<file path="src/rtl/adder_scheduler_pkg.sv">
// Shared types and default timing for the adder scheduler.
// The enum encodes the one-operation-at-a-time issue sequence.
package adder_scheduler_pkg;

   typedef enum logic [1:0] {
      IDLE  = 2'd0,
      ISSUE = 2'd1,
      WAIT  = 2'd2,
      RESP  = 2'd3
   } state_e;

   localparam int DEF_SHORT_CYCLES = 8;
   localparam int DEF_LONG_CYCLES  = 16;
   localparam int DEF_MID_LO       = 14;
   localparam int DEF_MID_HI       = 17;

endpackage

</file>
<file path="src/rtl/adder_scheduler_rr_arbiter.sv">
// Combinational round-robin pick: first active request at or above ptr, with wrap.
// Returns a one-hot grant, its encoded index, and whether any request won.
module rr_arbiter #(
   parameter int NUM_REQ = 4,
   parameter int IDX_W   = $clog2(NUM_REQ)
) (
   input  logic [NUM_REQ-1:0] req,
   input  logic [IDX_W-1:0]   ptr,
   output logic [NUM_REQ-1:0] grant,
   output logic [IDX_W-1:0]   idx,
   output logic               any
);

   logic [IDX_W-1:0] cand;

   always_comb begin
      grant = '0;
      idx   = '0;
      any   = 1'b0;
      cand  = '0;
      for (int i = 0; i < NUM_REQ; i++) begin
         cand = IDX_W'((int'(ptr) + i) % NUM_REQ);
         if (!any && req[cand]) begin
            any         = 1'b1;
            idx         = cand;
            grant[cand] = 1'b1;
         end
      end
   end

endmodule

</file>
<file path="src/rtl/adder_scheduler.sv">
// Round-robin scheduler sharing one dynamic-latency adder; completion is timed
// locally from the operands' middle propagate window instead of the adder's ready.
//
//   state | meaning
//   IDLE  | offer req_ready to the arbitration winner, capture operands on handshake
//   ISSUE | pulse add_start, load latency counter, bump long_count if long
//   WAIT  | count down; at count 1 capture sum/carry
//   RESP  | present result to owner until its resp_ready
module adder_scheduler
   import adder_scheduler_pkg::*;
#(
   parameter int NUM_REQ      = 4,
   parameter int WIDTH        = 32,
   parameter int SHORT_CYCLES = adder_scheduler_pkg::DEF_SHORT_CYCLES,
   parameter int LONG_CYCLES  = adder_scheduler_pkg::DEF_LONG_CYCLES,
   parameter int MID_LO       = adder_scheduler_pkg::DEF_MID_LO,
   parameter int MID_HI       = adder_scheduler_pkg::DEF_MID_HI
) (
   input  logic                     clk,
   input  logic                     reset,
   input  logic [NUM_REQ-1:0]       req_valid,
   output logic [NUM_REQ-1:0]       req_ready,
   input  logic [NUM_REQ*WIDTH-1:0] req_a,
   input  logic [NUM_REQ*WIDTH-1:0] req_b,
   input  logic [NUM_REQ-1:0]       req_cin,
   output logic [WIDTH-1:0]         add_a,
   output logic [WIDTH-1:0]         add_b,
   output logic                     add_cin,
   output logic                     add_start,
   input  logic [WIDTH-1:0]         add_sum,
   input  logic                     add_cout,
   output logic [NUM_REQ-1:0]       resp_valid,
   input  logic [NUM_REQ-1:0]       resp_ready,
   output logic [WIDTH-1:0]         resp_sum,
   output logic                     resp_cout,
   output logic                     busy,
   output logic [15:0]              long_count
);

   localparam int IDX_W = $clog2(NUM_REQ);
   localparam int CNT_W = $clog2(LONG_CYCLES + 1);

   state_e                state, state_nxt;
   logic [IDX_W-1:0]      ptr;
   logic [IDX_W-1:0]      grant_idx;
   logic                  is_long;
   logic [CNT_W-1:0]      cnt;

   logic [NUM_REQ-1:0]    arb_grant;
   logic [IDX_W-1:0]      arb_idx;
   logic                  arb_any;
   logic [WIDTH-1:0]      sel_a;
   logic [WIDTH-1:0]      sel_b;
   logic [MID_HI:MID_LO]  sel_prop;

   rr_arbiter #(
      .NUM_REQ (NUM_REQ),
      .IDX_W   (IDX_W)
   ) u_arb (
      .req   (req_valid),
      .ptr   (ptr),
      .grant (arb_grant),
      .idx   (arb_idx),
      .any   (arb_any)
   );

   assign sel_a    = req_a[int'(arb_idx)*WIDTH +: WIDTH];
   assign sel_b    = req_b[int'(arb_idx)*WIDTH +: WIDTH];
   assign sel_prop = sel_a[MID_HI:MID_LO] ^ sel_b[MID_HI:MID_LO];

   always_ff @(posedge clk or negedge reset) begin
      if (!reset) state <= IDLE;
      else        state <= state_nxt;
   end

   always_comb begin
      state_nxt  = state;
      req_ready  = '0;
      resp_valid = '0;
      add_start  = 1'b0;
      busy       = 1'b1;
      case (state)
         IDLE: begin
            busy      = 1'b0;
            req_ready = arb_grant;
            if (arb_any) state_nxt = ISSUE;
         end
         ISSUE: begin
            add_start = 1'b1;
            state_nxt = WAIT;
         end
         WAIT: begin
            if (cnt == CNT_W'(1)) state_nxt = RESP;
         end
         RESP: begin
            resp_valid = NUM_REQ'(1) << grant_idx;
            if (resp_ready[grant_idx]) state_nxt = IDLE;
         end
         default: state_nxt = IDLE;
      endcase
   end

   always_ff @(posedge clk or negedge reset) begin
      if (!reset) begin
         ptr        <= '0;
         grant_idx  <= '0;
         is_long    <= 1'b0;
         cnt        <= '0;
         add_a      <= '0;
         add_b      <= '0;
         add_cin    <= 1'b0;
         resp_sum   <= '0;
         resp_cout  <= 1'b0;
         long_count <= '0;
      end else begin
         case (state)
            IDLE: begin
               if (arb_any) begin
                  add_a     <= sel_a;
                  add_b     <= sel_b;
                  add_cin   <= req_cin[arb_idx];
                  grant_idx <= arb_idx;
                  is_long   <= &sel_prop;
               end
            end
            ISSUE: begin
               cnt <= is_long ? CNT_W'(LONG_CYCLES) : CNT_W'(SHORT_CYCLES);
               if (is_long && long_count != 16'hFFFF) long_count <= long_count + 16'd1;
            end
            WAIT: begin
               cnt <= cnt - 1'b1;
               if (cnt == CNT_W'(1)) begin
                  resp_sum  <= add_sum;
                  resp_cout <= add_cout;
               end
            end
            RESP: begin
               // pointer moves past the owner only once its result is taken
               if (resp_ready[grant_idx])
                  ptr <= (grant_idx == IDX_W'(NUM_REQ-1)) ? '0 : grant_idx + 1'b1;
            end
            default: ;
         endcase
      end
   end

endmodule

</file>
<file path="config.mk">
export PLATFORM = asap7
export DESIGN_NAME = adder_scheduler
export DESIGN_NICKNAME = d
export VERILOG_FILES = /design/src/rtl/adder_scheduler_pkg.sv /design/src/rtl/adder_scheduler_rr_arbiter.sv /design/src/rtl/adder_scheduler.sv
export SDC_FILE = /design/constraint.sdc
export NUM_CORES = 1
export LEC_CHECK = 0
export BUFFER_PORTS_ARGS = -buffer_cell BUFx2_ASAP7_75t_R
export CORE_UTILIZATION = 45
export CORNER = TC
export DETAILED_ROUTE_END_ITERATION = 16
export PLACE_DENSITY = 0.84
export SYNTH_ARGS = -nofsm -noshare
export SYNTH_HDL_FRONTEND = slang
export SYNTH_HIERARCHICAL = 1
export SYNTH_MINIMUM_KEEP_SIZE = 0
export SYNTH_SLANG_ARGS = --single-unit
export TNS_END_PERCENT = 30
</file>
<file path="constraint.sdc">
# times in ps, capacitances in fF
create_clock -name clk -period 415 [get_ports clk]
set_input_delay 20.75 -clock clk [delete_from_list [all_inputs] [get_ports clk]]
set_output_delay 20.75 -clock clk [all_outputs]
set_load 0.5 [all_outputs]
</file>
==> summary.md, run 1 <==
| Metric | Value |
|---|---|
| Sequential fraction of the synthesis area | `39.09%` |
| Largest net degree at the start of global routing | `74` |
| Yosys top cell by area | `DFFASRHQNx1` |
| Slew Limit Fails | `0` |
| Worst-path clk slew | `17 ps` |
| WL per Instance | `2.035 microns` |
| Crit-path leading delay family | `compound AO/OA/AOI/OAI gates` |
| Clk Latency, worst-skew pair | `83 ps` |
| RR Endpoint | `add_a[18]$_DFFE_PN0P_` |
| Drt drc | `0` |
| FF-to-FF setup slack | `19 ps` |
| Area of the mapped netlist | `122.2 sq um` |
| WL final | `3635 microns` |
| Final setup viols | `0` |
| Filler instances | `1396` |
| Max Fanout on Critical Path | `73` |
| YS warnings | `33` |
| Clk root buf | `BUFx4` |
| Synth top area share | `39.09%` |
| Grt ovf | `0` |
| Most common cell after layout, fill and taps aside | `BUFx2` |
| Outcome | `complete, no violations` |
| CTS sink count | `126` |
| Startpoint types | `flop` |
| Total number of vias | `11596` |
| Setup tns final | `0 ps` |
| Vias in the first global route | `11300` |
| Depth of the CTS H-tree | `4` |
| Via-to-Cell Ratio | `6.493` |
| Synth Instances | `999` |
| CTS tree | `done` |
| R2r startpoint | `ptr[1]$_DFFE_PN0P_` |
| Core area | `265.9 sq um` |
| DIE HEIGHT | `18.48 microns` |
| Antenna Cells | `0` |
| Critical Path, Cell by Cell | `INVx2 -> BUFx3 -> OA21x2 -> OA211x2 -> BUFx6f -> AND2x2 -> AO21x1 -> OR2x2 -> OA211x2 -> AO21x1` |
| R2R cell count | `10` |
| Buf+Inv Stages, Crit Path | `3` |
| GRT Resource Usage Total | `12.65%` |
| FMAX | `2.523 GHz` |
| Delay of the slowest cell on the worst path | `64 ps` |
| Yosys cell types | `37` |
| Hold Path Stages | `4` |
| Die X | `18.48 microns` |
| Actual slew at the worst max-slew pin | `251.7 ps` |
| Leakage power of the design | `135.6 nW` |
| Min cycle time layout | `396.4 ps` |
| Final Cycle Share | `95.52%` |
| DR iter-0 viols | `357` |
| Max_cap viols | `0` |
| Num CTS Buffers | `17` |
| Hold crit path type | `in2reg` |
| Hold WS | `3.941 ps` |
| First-pass GRT wire length | `5625 microns` |
| CP arrival | `470 ps` |
| Kind of critical path | `reg2reg` |
| RSZ-0062 raised after global routing | `false` |
| Hold Path End | `add_b[13]$_DFFE_PN0P_` |
| IR drop worst, VDD | `6104 uV` |
| Final net count | `1957` |
| Synth-to-Final Area Change | `42.43%` |
| Flops & latches, synth | `126` |
| Post-synthesis async set-or-reset flop share | `100.0%` |
| Die area | `341.4 sq um` |
| Slowest CP cell | `DFFASRHQNx1` |
| Fraction of layout cells with a size suffix above 1 | `54.62%` |
| Final HPWL DP | `2730 microns` |
| Ports | `427` |
| Hold Fails Final Rpt | `0` |
| Clock Path Buffers | `2` |
| Top cells by area, synth | `DFFASRHQNx1 (39%), AO21x1 (16%), AND2x2 (8.7%)` |
| Final worst clock skew | `5.164 ps` |
| Most frequent cells in the layout | `BUFx2 (558), AO21x1 (220), INVx1 (145), DFFASRHQNx1 (126), TIEHIx1 (126)` |
| Post-DRT Antenna Nets | `0` |
| Number of port buffers | `426` |
| CP required | `489 ps` |
| Dominant synthesized flop cell | `DFFASRHQNx1` |
| Setup Fix Bufs, Post-CTS | `0` |
| Hold path start | `req_b[77]` |
| Max transition margin | `21.35%` |
| First-pass DRT Iterations | `3` |
| Type of destination of the critical path | `flop` |
| Synthesized area per cell | `0.1223 sq um` |
| GPL Wtd Cong | `0.5888` |
| Power per Cell Area | `13230 nW/um^2` |
| Row count | `60` |
| Initial cell density of the core | `45.94%` |
synth_stat cells (all sizes together) (13+ instances only):
cell	n
AO21	220
INV	151
DFFASRHQN	126
AND2	123
OA211	79
BUF	71
OR2	61
NOR2	38
NAND2	30
OR3	17
OR4	14
OAI21	13
how the worst max path moves through the flow:
| stage | startpoint | to | slack [ps] | cells after the start |
|---|---|---|---|---|
| after floorplan | ptr[1]$_DFFE_PN0P_ | is_long$_DFFE_PN0P_ | 37 | 11 |
| after global placement | ptr[1]$_DFFE_PN0P_ | is_long$_DFFE_PN0P_ | 19 | 11 |
| after detailed placement | ptr[1]$_DFFE_PN0P_ | is_long$_DFFE_PN0P_ | 13 | 11 |
| after CTS | ptr[1]$_DFFE_PN0P_ | add_b[14]$_DFFE_PN0P_ | 10 | 10 |
| after global routing | ptr[1]$_DFFE_PN0P_ | is_long$_DFFE_PN0P_ | 9 | 11 |
| final | ptr[1]$_DFFE_PN0P_ | add_a[18]$_DFFE_PN0P_ | 19 | 10 |
registers in the layout, indices dropped and copies added (netlist names):
register and flops:
add_a 32, add_b 32, ptr 2, resp_sum 32, resp_cout 1, is_long 1, long_count 16, cnt 5
state 2, grant_idx 2, add_cin 1
worst min-delay path, cell delays in order:
cell     delay (ps)
BUFx2            15
AO21x1           18
OA211x2          30
AO21x1           18
final cells by class:
type | count | area (sq um) | share of cell area (%)
Clock buffer | 21 | 4.155 | 2.388
Clock inverter | 10 | 0.9477 | 0.5446
Inverter | 151 | 6.794 | 3.904
Multi-Input combinational cell | 650 | 61.94 | 35.59
Sequential cell | 126 | 47.76 | 27.45
Tap cell | 120 | 3.499 | 2.011
Tie cell | 126 | 5.511 | 3.167
Timing Repair Buffer | 582 | 43.42 | 24.95
per-layer routing:
metal,wire (microns),global-route usage [%],up-vias
M7,0,0,-
M6,0,0,0
M5,227,4.877,0
M4,677,8.030,208
M3,1645,24.29,1024
M2,1085,25.49,5900
M1,-,-,4464
power by group:
group          internal [mW]  switching, mW  leakage, nW
Combinational          0.721          0.575          108
Clock                  0.219          0.160         7.34
Sequential             0.540         0.0866         20.8
cell families after synthesis:
| group | share of synthesized area, % |
|---|---|
| AND/OR/NAND/NOR | 22.21 |
| flip-flops | 39.09 |
| other | 0.03580 |
| AO/OA/AOI/OAI | 26.49 |
| XOR/XNOR | 1.993 |
| buffers and inverters | 10.18 |
metrics by stage:
| stage | total power [mW] | setup slack, ps | instances | utilization [%] | cell area, sq um |
|---|---|---|---|---|---|
| after floorplan | 1.561 | 36.72 | 1124 | - | 127.6 |
| after global placement | 1.838 | 18.78 | 1622 | 59.87 | 159.2 |
| after detailed placement | 1.856 | 12.69 | 1622 | 59.87 | 159.2 |
| after CTS | 2.300 | 9.568 | 1775 | 65.13 | 173.2 |
| after global routing | 2.390 | 8.830 | 1786 | 65.44 | 174.0 |
| final | 2.302 | 18.61 | 1786 | 65.44 | 174.0 |
repair_timing:
action	CTS	global route
gates resized for setup	0	1
hold buffers	122	11
endpoints found under the hold margin	94	11
endpoints found under the setup margin	0	12
(Power assumes the default switching activity.)
==> inputs of run 2 (changes only) <==
- clock period: 415 -> 390 ps (I/O delays scaled with it)
==> summary.md, run 2 (synthesis gave the netlist of run 1 again) <==
| Metric | Value |
|---|---|
| Crit-path leading delay family | `compound AO/OA/AOI/OAI gates` |
| Max_cap viols | `0 (unchanged)` |
| Outcome | `complete, no violations` |
| Cell count after placement | `1625 (+0.18%)` |
| Most common cell after layout, fill and taps aside | `BUFx2` |
| Leakage power of the design | `139.2 nW (+2.6%)` |
| Die X | `18.48 microns (unchanged)` |
| Final net count | `1999 (+2.1%)` |
| Clock Path Buffers | `2 (unchanged)` |
| Largest registers | `add_a x32, add_b x32, resp_sum x32` |
| Type of destination of the critical path | `flop` |
| WL per Instance | `2.037 microns (about the same)` |
| Min cycle time layout | `376.5 ps (-19.86 ps)` |
| Clk Latency, worst-skew pair | `84 ps (about the same)` |
| Antenna Cells | `0 (unchanged)` |
| Final Cycle Share | `96.55% (+1.0 points)` |
| Via-to-Cell Ratio | `6.467 (-0.39%)` |
| Core area | `265.9 sq um (unchanged)` |
| Vias in the first global route | `11277 (-0.20%)` |
| Fraction of layout cells with a size suffix above 1 | `55.82% (+1.2 points)` |
| First-pass DRT Iterations | `4 (+1)` |
| DIE HEIGHT | `18.48 microns (unchanged)` |
| DR iter-0 viols | `305 (-15%)` |
| Slew Limit Fails | `0 (unchanged)` |
| Power, Total | `2.476 mW (+7.6%)` |
| CTS tree | `done` |
| Wl on M2 | `1115 microns (+2.8%)` |
| Delay of the slowest cell on the worst path | `63 ps (-2 ps)` |
| Max Fanout on Critical Path | `71 (-2.7%)` |
| CTS sink count | `126 (unchanged)` |
| Drt drc | `0 (unchanged)` |
| Startpoint types | `flop` |
| GPL Wtd Cong | `0.5821 (-1.1%)` |
| RSZ-0062 raised after global routing | `false` |
| Post-DRT Antenna Nets | `0 (unchanged)` |
| FMAX | `2.656 GHz (+5.3%)` |
| Actual slew at the worst max-slew pin | `218.2 ps (-33.48 ps)` |
| CP arrival | `451 ps (-19 ps)` |
| IR drop worst, VDD | `6332 uV (+3.7%)` |
| Hold WS | `3.860 ps (-0.08088 ps)` |
| Ports | `427 (unchanged)` |
| Setup tns final | `0 ps (unchanged)` |
| Post-Layout Cell Count | `1829 (+2.4%)` |
| Setup Fix Bufs, Post-CTS | `0 (unchanged)` |
| Grt ovf | `0 (unchanged)` |
| Hold Fails Final Rpt | `0 (unchanged)` |
| First-pass GRT wire length | `5705 microns (+1.4%)` |
| Num CTS Buffers | `17 (unchanged)` |
| Total number of vias | `11829 (+2.0%)` |
| Synth-to-Final Area Change | `45.75%` |
| GRT Resource Usage Total | `12.91% (+0.26 points)` |
| Final worst clock skew | `5.430 ps (+0.2668 ps)` |
| Depth of the CTS H-tree | `4 (unchanged)` |
| Most frequent CP cell | `AO21x1` |
| CP required | `464 ps (-25 ps)` |
| Largest net degree at the start of global routing | `72 (-2.7%)` |
| Max transition margin | `31.82% (+10 points)` |
| Buf+Inv Stages, Crit Path | `3 (unchanged)` |
| Most frequent cells in the layout | `BUFx2 (597), AO21x1 (220), INVx1 (144), DFFASRHQNx1 (126), TIEHIx1 (126)` |
| Final HPWL DP | `2711 microns (-0.68%)` |
| Initial cell density of the core | `45.94% (unchanged)` |
| Critical Path, Cell by Cell | `INVx2 -> INVx8 -> NAND2x2 -> AO21x1 -> OA211x2 -> BUFx10 -> AND2x2 -> AO21x1 -> OR2x2 -> OA211x2 -> AO21x1` |
| Clk root buf | `BUFx4` |
| Slowest CP cell | `DFFASRHQNx1` |
| Number of port buffers | `426 (unchanged)` |
| Kind of critical path | `reg2reg` |
| M4 wire len | `694 microns (+2.5%)` |
| Routed length on M3 | `1693 microns (+2.9%)` |
| Hold crit path type | `in2reg` |
| Filler instances | `1308 (-6.3%)` |
| Final setup viols | `0 (unchanged)` |
| Die area | `341.4 sq um (unchanged)` |
| Row count | `60 (unchanged)` |
| Worst-path clk slew | `16 ps (about the same)` |
| WL final | `3725 microns (+2.5%)` |
| Power per Cell Area | `13900 nW/um^2 (+5.1%)` |
run 2: cell types whose count changed in the layout (fill, tap and decap cells not counted), sizes merged:
cell     change
CKINVDC      +3
INV          -1
BUF         +41
run 2: what timing repair did:
item / CTS / global route
hold buffers: 150 / 22
resized for setup: 0 / 2
endpoints found under the hold margin: 106 / 22
setup endpoints to repair: 0 / 61
run 2: routing by layer:
layer | part of all wire (%) | vias to the layer above | global-route usage (%)
M1 | - | 4550 | -
M2 | 30 | 6007 | 26.14
M3 | 45 | 1063 | 24.72
M4 | 19 | 203 | 8.372
M5 | 5.9 | 4 | 4.700
M6 | 0.027 | 2 | 0
M7 | 0 | - | 0
run 2: area by class of cell:
type,count,area [sq um],area share [%]
Multi-Input combinational cell,650,61.94,34.78
Sequential cell,126,47.76,26.82
Timing Repair Buffer,624,46.76,26.26
Inverter,151,6.809,3.823
Tie cell,126,5.511,3.095
Clock buffer,20,3.951,2.219
Tap cell,120,3.499,1.965
Clock inverter,12,1.852,1.040
run 2: path summary, 6_finish.rpt:
check	endpoint	slack, ps	depth (start not counted)	from
max	add_a[28]$_DFFE_PN0P_	13	11	ptr[1]$_DFFE_PN0P_
min	add_a[3]$_DFFE_PN0P_	4	4	req_a[67]
max reg2reg	add_a[28]$_DFFE_PN0P_	13	11	ptr[1]$_DFFE_PN0P_
min reg2reg	add_b[16]$_DFFE_PN0P_	56	1	add_b[16]$_DFFE_PN0P_
max in group asynchronous	resp_sum[31]$_DFFE_PN0P_	287	5	reset
min in group asynchronous	add_a[11]$_DFFE_PN0P_	7	5	reset
run 2: worst reg2reg max path, stage delays in order (launching register included):
cell and delay (ps):
DFFASRHQNx1 63, INVx2 25, INVx8 15, NAND2x2 10, AO21x1 21, OA211x2 48, BUFx10 41, AND2x2 45
AO21x1 21, OR2x2 22, OA211x2 34, AO21x1 23
run 2: per-stage QoR:
stage	instance area, sq um	util, %	setup slack (ps)
3_5_place_dp	159.7	60.05	5.217
2_1_floorplan	127.6	-	11.72
6_report	178.1	66.96	13.46
3_3_place_gp	159.7	60.05	8.213
4_1_cts	176.4	66.35	0.7800
5_1_grt	178.1	66.96	0.4531
run 2: report_power, final:
| group | switching (mW) | internal [mW] |
|---|---|---|
| Combinational | 0.617 | 0.783 |
| Sequential | 0.0927 | 0.574 |
| Clock | 0.181 | 0.227 |
